--- src/rtl/uart_baud_gen.sv ---
// uart_baud_gen: programmable baud-rate generator for the UART.
//
// Produces an oversampled RX tick with phase index, a mid-bit RX sample
// strobe, an RX end-of-bit strobe and a TX bit tick from one divisor.
// The divisor is written low byte first into a shadow register; the high-byte
// write commits the full value (clamped to MIN_DIV) and reloads both counters.
//
// Ports:
//   clk, rst_n   system clock, asynchronous active-low reset
//   baud_we      register write strobe (one cycle)
//   baud_wsel    0 = low byte (shadow), 1 = high byte (commit)
//   baud_wdata   write data
//   rx_en        RX timing enable
//   rx_restart   start-bit edge; realigns RX phase
//   tx_en        TX timing enable
//   div_q        active divisor (readback)
//   rx_tick      oversample tick
//   rx_phase     oversample index within the current RX bit
//   rx_sample    mid-bit sample strobe
//   rx_bit_end   end-of-bit strobe
//   tx_tick      TX bit-boundary tick
module uart_baud_gen #(
  parameter int unsigned DIV_WIDTH   = 16,
  parameter int unsigned OS_LOG2     = 4,
  parameter int unsigned DEFAULT_DIV = 325,
  parameter int unsigned MIN_DIV     = 1
) (
  input  logic                 clk,
  input  logic                 rst_n,
  input  logic                 baud_we,
  input  logic                 baud_wsel,
  input  logic [7:0]           baud_wdata,
  input  logic                 rx_en,
  input  logic                 rx_restart,
  input  logic                 tx_en,
  output logic [DIV_WIDTH-1:0] div_q,
  output logic                 rx_tick,
  output logic [OS_LOG2-1:0]   rx_phase,
  output logic                 rx_sample,
  output logic                 rx_bit_end,
  output logic                 tx_tick
);

  localparam int unsigned TxWidth = DIV_WIDTH + OS_LOG2;
  localparam int unsigned Os      = 2 ** OS_LOG2;

  localparam logic [DIV_WIDTH-1:0] DivRst    = DIV_WIDTH'(DEFAULT_DIV);
  localparam logic [DIV_WIDTH-1:0] DivMin    = DIV_WIDTH'(MIN_DIV);
  localparam logic [7:0]           ShadowRst = 8'(DEFAULT_DIV);
  localparam logic [TxWidth-1:0]   TxRst     = {DivRst, {OS_LOG2{1'b1}}};
  localparam logic [OS_LOG2-1:0]   PhaseMid  = OS_LOG2'(Os / 2 - 1);
  localparam logic [OS_LOG2-1:0]   PhaseLast = OS_LOG2'(Os - 1);

  // (div+1)*OS-1 is just div with OS_LOG2 ones appended; cannot overflow.
  function automatic logic [TxWidth-1:0] tx_reload(input logic [DIV_WIDTH-1:0] div);
    return {div, {OS_LOG2{1'b1}}};
  endfunction

  logic [7:0]           shadow_q, shadow_d;
  logic [DIV_WIDTH-1:0] div_d;
  logic [DIV_WIDTH-1:0] rx_cnt_q, rx_cnt_d;
  logic [TxWidth-1:0]   tx_cnt_q, tx_cnt_d;
  logic [OS_LOG2-1:0]   rx_phase_d;
  logic                 rx_tick_d, rx_sample_d, rx_bit_end_d, tx_tick_d;
  // Previous-cycle enables: the first enabled edge (including the first edge
  // after reset release) loads the counter rather than counting.
  logic                 rx_en_q, tx_en_q;

  logic                 commit;
  logic [DIV_WIDTH-1:0] commit_raw;
  logic [DIV_WIDTH-1:0] commit_div;

  assign commit     = baud_we && baud_wsel;
  assign commit_raw = {baud_wdata[DIV_WIDTH-9:0], shadow_q};
  assign commit_div = (commit_raw < DivMin) ? DivMin : commit_raw;

  always_comb begin
    shadow_d     = shadow_q;
    div_d        = div_q;
    rx_cnt_d     = rx_cnt_q;
    tx_cnt_d     = tx_cnt_q;
    rx_phase_d   = rx_phase;
    rx_tick_d    = 1'b0;
    rx_sample_d  = 1'b0;
    rx_bit_end_d = 1'b0;
    tx_tick_d    = 1'b0;

    if (baud_we && !baud_wsel) begin
      shadow_d = baud_wdata;
    end

    if (commit) begin
      // Commit wins over restart and drops any tick due this cycle.
      div_d      = commit_div;
      rx_cnt_d   = commit_div;
      rx_phase_d = '0;
      tx_cnt_d   = tx_reload(commit_div);
    end else begin
      if (!rx_en || !rx_en_q || rx_restart) begin
        rx_cnt_d   = div_q;
        rx_phase_d = '0;
      end else if (rx_cnt_q == '0) begin
        rx_cnt_d     = div_q;
        rx_tick_d    = 1'b1;
        rx_sample_d  = (rx_phase == PhaseMid);
        rx_bit_end_d = (rx_phase == PhaseLast);
        rx_phase_d   = rx_phase + OS_LOG2'(1);
      end else begin
        rx_cnt_d = rx_cnt_q - DIV_WIDTH'(1);
      end

      if (!tx_en || !tx_en_q) begin
        tx_cnt_d = tx_reload(div_q);
      end else if (tx_cnt_q == '0) begin
        tx_cnt_d  = tx_reload(div_q);
        tx_tick_d = 1'b1;
      end else begin
        tx_cnt_d = tx_cnt_q - TxWidth'(1);
      end
    end
  end

  always_ff @(posedge clk or negedge rst_n) begin
    if (!rst_n) begin
      shadow_q   <= ShadowRst;
      div_q      <= DivRst;
      rx_cnt_q   <= DivRst;
      tx_cnt_q   <= TxRst;
      rx_phase   <= '0;
      rx_en_q    <= 1'b0;
      tx_en_q    <= 1'b0;
      rx_tick    <= 1'b0;
      rx_sample  <= 1'b0;
      rx_bit_end <= 1'b0;
      tx_tick    <= 1'b0;
    end else begin
      shadow_q   <= shadow_d;
      div_q      <= div_d;
      rx_cnt_q   <= rx_cnt_d;
      tx_cnt_q   <= tx_cnt_d;
      rx_phase   <= rx_phase_d;
      rx_en_q    <= rx_en;
      tx_en_q    <= tx_en;
      rx_tick    <= rx_tick_d;
      rx_sample  <= rx_sample_d;
      rx_bit_end <= rx_bit_end_d;
      tx_tick    <= tx_tick_d;
    end
  end

endmodule

--- config.mk ---
export PLATFORM = ihp-sg13g2
export DESIGN_NAME = uart_baud_gen
export DESIGN_NICKNAME = d
export VERILOG_FILES = /design/src/rtl/uart_baud_gen.sv
export SDC_FILE = /design/constraint.sdc
export NUM_CORES = 1
export LEC_CHECK = 0
export BUFFER_PORTS_ARGS = -buffer_cell sg13g2_buf_2
export CAP_MARGIN = 20
export CORE_MARGIN = 20
export CORE_UTILIZATION = 40
export DETAILED_ROUTE_END_ITERATION = 8
export HOLD_SLACK_MARGIN = 0.05
export SLEW_MARGIN = 15
export SYNTH_ARGS = -nofsm -noshare
export SYNTH_HDL_FRONTEND = slang
export SYNTH_SLANG_ARGS = --single-unit
--- constraint.sdc ---
create_clock -name clk -period 1.44 [get_ports clk]
set_input_delay 0.072 -clock clk [delete_from_list [all_inputs] [get_ports clk]]
set_output_delay 0.072 -clock clk [all_outputs]
set_load 0.005 [all_outputs]
Word-level counts from Yosys, hierarchy flattened
Index checks and enable logic that the tools add are counted.
{"block": "word_totals", "register_bits": 70, "out_inout_bits": 24}
{"block": "classes", "mux": 22, "addsub": 3, "magnitude_cmp": 1, "eq_ne": 2, "reduce_logical": 13}
{"op": "$mux 16", "count": 4}
{"op": "$mux 20", "count": 3}
{"op": "$logic_not 20->1", "count": 1}
{"op": "$sub 20x1->20 const B", "count": 1}
{"op": "$logic_not 16->1", "count": 1}
{"op": "$lt 16x1->1 const B", "count": 1}
{"op": "$sub 16x1->16 const B", "count": 1}
{"op": "$mux 1", "count": 12}
{"op": "$mux 4", "count": 3}
{"op": "$logic_not 1->1", "count": 5}
{"op": "$add 4x1->4 const B", "count": 1}
{"op": "$eq 4x3->1 const B", "count": 1}
{"op": "$eq 4x4->1 const B", "count": 1}
{"op": "$logic_or 1x1->1", "count": 3}
{"op": "$reduce_bool 3->1", "count": 1}
{"op": "$logic_and 1x1->1", "count": 2}

Logic depth before layout (Yosys ltp)
{"block": "depth", "word_depth": 5, "depth_mapped": 9}

Least setup slack after synthesis
No wires, ideal clock.
{"block": "synth_timing", "kind": "reg2reg", "start": "register tx_cnt_q[0]", "end": "register tx_cnt_q[12]", "t_arrival_ns": 1.191, "setup_ns": 0.117, "period_less_slack_ns": 1.309, "slack_ns": 0.131, "t_required_ns": 1.323, "stages_incl_launch_ff": 8, "path_cell_list": "dfrbpq_1 nand4_1 nor4_2 a21o_2 buf_8 nand2_1 o21ai_1 a21o_1"}
{"block": "synth_via", "elab_chain_len": 4, "elab_cells_between_ends": 5}
{"item": "start: declaration", "line_no": "62", "rtl": "logic [TxWidth-1:0] tx_cnt_q, tx_cnt_d;"}
{"item": "start signal: assignment", "line_no": "128", "rtl": "tx_cnt_q <= TxRst;"}
{"item": "start signal: assignment", "line_no": "140", "rtl": "tx_cnt_q <= tx_cnt_d;"}
{"item": "$sub 20x1->20 / $logic_not 20->1 (equally long branches)", "line_no": "118, 114"}
{"item": "$mux 20 *", "line_no": "114", "rtl": "end else if (tx_cnt_q == '0) begin"}
{"item": "$mux 20 *", "line_no": "112", "rtl": "if (!tx_en || !tx_en_q) begin"}
{"item": "$mux 20 *", "line_no": "92", "rtl": "if (commit) begin"}
Mark *: on every way between the ends. The rest lies on a longest branch, timed or not.
A chain may end at the register's enable or synchronous reset.

Worst setup path in the final report
{"block": "layout_timing", "start": "register rx_cnt_q[10]", "end": "register rx_cnt_q[0]"}
{"block": "layout_via", "elab_chain_len": 4}
{"item": "start: declaration", "line_no": "61", "rtl": "logic [DIV_WIDTH-1:0] rx_cnt_q, rx_cnt_d;"}
{"item": "start signal: assignment", "line_no": "127", "rtl": "rx_cnt_q <= DivRst;"}
{"item": "start signal: assignment", "line_no": "139", "rtl": "rx_cnt_q <= rx_cnt_d;"}
{"item": "$logic_not 16->1", "line_no": "102", "rtl": "end else if (rx_cnt_q == '0) begin"}
{"item": "$mux 16", "line_no": "102"}
{"item": "$mux 16", "line_no": "99", "rtl": "if (!rx_en || !rx_en_q || rx_restart) begin"}
{"item": "$mux 16", "line_no": "92"}
No other way between the ends.

==> impl_results.md <==
- I/O Buffers: 38
- Share of cells above drive strength 1: 0.1508
- Core area: 15150 um2
- Cells along the critical path: nor4_2, nand3b_1, buf_4, nor3_2, nor2_2, buf_8, mux2_1, o21ai_1
- Number of tapcells: 0
- First-pass iteration count of the detailed router: 4
- Slew HR: 0.8934
- Clock Sinks: 70
- Placer congestion estimate: 0.5088
- Cells after synthesis: 350
- Status: finished, violations left
- Pleak: 520.9 nW
- Die width: 165.8 um
- Most frequent cell after synthesis: dfrbpq_1
- Finished Cell Area: 7479 um2
- Buf/Inv on CP: 2
- CTS tree: done
- VDD IR-drop max: 0.007746 V
- Num CTS Buffers: 17
- Dominant cell type by area after synthesis: dfrbpq_1
- Fmax: 736.9 MHz
- Metal2 wire length: 6199 um
- Largest family of logic cells by synthesized area: simple AND/OR/NAND/NOR gates
- PwrDens: 668.9 nW/um2
- Crit path launch type: register
- Compound-cell area share of the yosys netlist: 0.1085
- Via-to-Cell Ratio: 6.295
- DR top layer: Metal4
- Final HPWL DP: 9318 um
- Top post-synthesis cells by count: 70 x dfrbpq_1, 34 x o21ai_1, 29 x nand2_1, 22 x nor2_1, 19 x xnor2_1
- Clk_skew: 4.132 ps
- Antenna violations before repair: 0
- Data required time of the critical path: 1640 ps
- Clock buffer depth: 2
- Worst min-delay path class: in -> reg
- # rows: 32
- Grt total ovfl: 0
- Post-DRT Antenna Nets: 0
- Sequential fraction of the synthesis area: 0.5414
- Metal3 routed WL: 5499 um
- P&R area growth vs syn: 18.08%
- Syn_nets: 365
- Die height: 165.8 um
- Post-synthesis simple-gate area fraction: 0.1974
- Largest net degree at the start of global routing: 17
- Mux contribution to synthesized area: 0.04011
- DR WL Metal4: 372 um
- Synth top area share: 0.5414
- Clock latency on the worst-skew pair: 330 ps
- Tcrit/Tclk final: 0.9424
- Fin crit period: 1357 ps
- Tot GR Track Use: 0.06165
- Xor and xnor area share after synthesis: 0.07105
- Syn Std Cell Area: 6334 um2
- Synth cell types: 32
- Fin. Hold Viols: 0
- Crit path max fanout: 8
- I/O pin count: 39
- #FFs+latches synth: 70
- Kind of critical path: reg -> reg
- Wirelength, routed: 12070 um
- Max Cap Viol: 0
- Pins over their slew limit: 0
- Synth Flop Type: dfrbpq_1
- Crit path max-delay family: simple AND/OR/NAND/NOR gates
- Final setup margin: 82.90 ps
- Residual DRC count: 0
- Crit-path slowest cell: dfrbpq_1
- Slowest stage delay, CP: 200 ps
- Pins over their fanout limit: 1
- Clock transition at the registers of the reported paths: 30 ps
- First-pass GRT wire length: 19280 um
- Avg Inst Size Synth: 18.10 um2
- DRT iter0 DRCs: 150
- Routed vias: 2839
- Initial Util: 0.4180
- Number of global-route vias before repair: 3026
- Routed WL per cell: 26.76 um
- Placed instance area: 6789 um2
- # diodes: 0
- Layout net count: 458
- Number of synthesis warnings: 1
- Top cells by area, synth: dfrbpq_1 54%, o21ai_1 4.9%, xnor2_1 4.4%, mux2_1 4.0%, nand2_1 3.3%
- Root Driver: buf_4
- Worst-Margin Slew: 267.3 ps
- Critical Path End Type: register
- Die ar.: 27500 um2
- Crit path DAT: 1550 ps
- Final setup vio count: 0
- H-tree depth: 4
- Pre-CTS WS: 75.08 ps
- Failing checks: max-fanout violations
flip-flops by register name, summed over array words and instances, names as in the netlist:
name and flops:
div_q 16, rx_bit_end 1, rx_cnt_q 16, rx_en_q 1, rx_phase 4, rx_sample 1, rx_tick 1, shadow_q 8
tx_cnt_q 20, tx_en_q 1, tx_tick 1
kinds of logic after synthesis:
group | Yosys count
flip-flops | 70
AND/OR/NAND/NOR | 135
AO/OA/AOI/OAI | 68
multiplexers | 14
XOR/XNOR | 31
buffers and inverters | 32
final cells by class:
| class | instances | area [um2] |
|---|---|---|
| timing repair buffer | 89 | 869.1 |
| clock buffer | 17 | 391.9 |
| inverter | 17 | 92.53 |
| fill | 879 | 7675 |
| clock inverter | 10 | 54.43 |
| multi-input combinational | 248 | 2642 |
| sequential | 70 | 3429 |
what timing repair did:
item                                   in CTS  in global routing
setup buffers                               0                  2
gates resized for setup                     0                  1
hold buffers                               13                  0
endpoints found under the hold margin      31                  0
setup endpoints to repair                   0                 18
metal layers:
layer / global-route usage / vias up
Metal1: - / 1461
Metal2: 0.1505 / 1312
Metal3: 0.1003 / 66
Metal4: 0.001624 / 0
Metal5: 0 / -
path summary, 6_finish.rpt:
check	start	endpoint	slack [ps]	depth (start not counted)
max	rx_cnt_q[10]$_DFF_PN0_	rx_cnt_q[0]$_DFF_PN1_	80	8
min	rx_restart	rx_cnt_q[5]$_DFF_PN0_	130	5
max reg2reg	rx_cnt_q[10]$_DFF_PN0_	rx_cnt_q[0]$_DFF_PN1_	80	8
min reg2reg	rx_phase[3]$_DFFE_PN0P_	rx_sample$_DFF_PN0_	280	1
max in group asynchronous	rst_n	rx_phase[0]$_DFFE_PN0P_	580	4
min in group asynchronous	rst_n	div_q[1]$_DFFE_PN0P_	320	2
cells in the final DEF (no fill, tap or decap):
cell type,instances
a21o_1,10
nand2_1,29
buf_4,3
a221oi_1,1
nand3b_1,7
nor3_2,1
buf_2,41
inv_1,27
or2_1,3
nor2b_1,5
nand4_1,4
nor4_1,8
or4_2,1
or3_1,5
dfrbpq_1,70
nor2_1,22
buf_8,17
a21o_2,1
buf_1,32
and4_1,1
a21oi_1,9
a22oi_1,13
nand2b_1,10
nand3_1,13
mux2_1,14
nor4_2,2
o21ai_1,34
nand2b_2,1
xnor2_1,19
xor2_1,12
dlygate4sd3_1,13
nor3_1,12
and2_1,10
nor2_2,1
worst reg2reg max path, stage by stage, from the launching register on:
cell	delay, ps
dfrbpq_1	200
nor4_2	190
nand3b_1	140
buf_4	110
nor3_2	120
nor2_2	120
buf_8	110
mux2_1	130
o21ai_1	100
where the power goes:
part	total, mW	switching [mW]	internal (mW)
clock	1.40	0.541	0.857
sequential	3.07	0.141	2.92
combinational	0.538	0.258	0.280
through the flow:
stage | hold slack, ps | utilization | TNS [ps] | instances | total power, mW
finish | 132.3 | 0.4935 | 0 | 451 | 5.003
floorplan | 104.2 | - | 0 | 350 | 3.386
detailed placement | 172.0 | 0.4480 | 0 | 409 | 3.607
global placement | 170.4 | 0.4480 | 0 | 409 | 3.597
global route | 138.4 | 0.4935 | -57.11 | 451 | 5.198
CTS | 128.1 | 0.4915 | 0 | 449 | 5.040
Note: power is estimated with default switching activity, not from simulation.
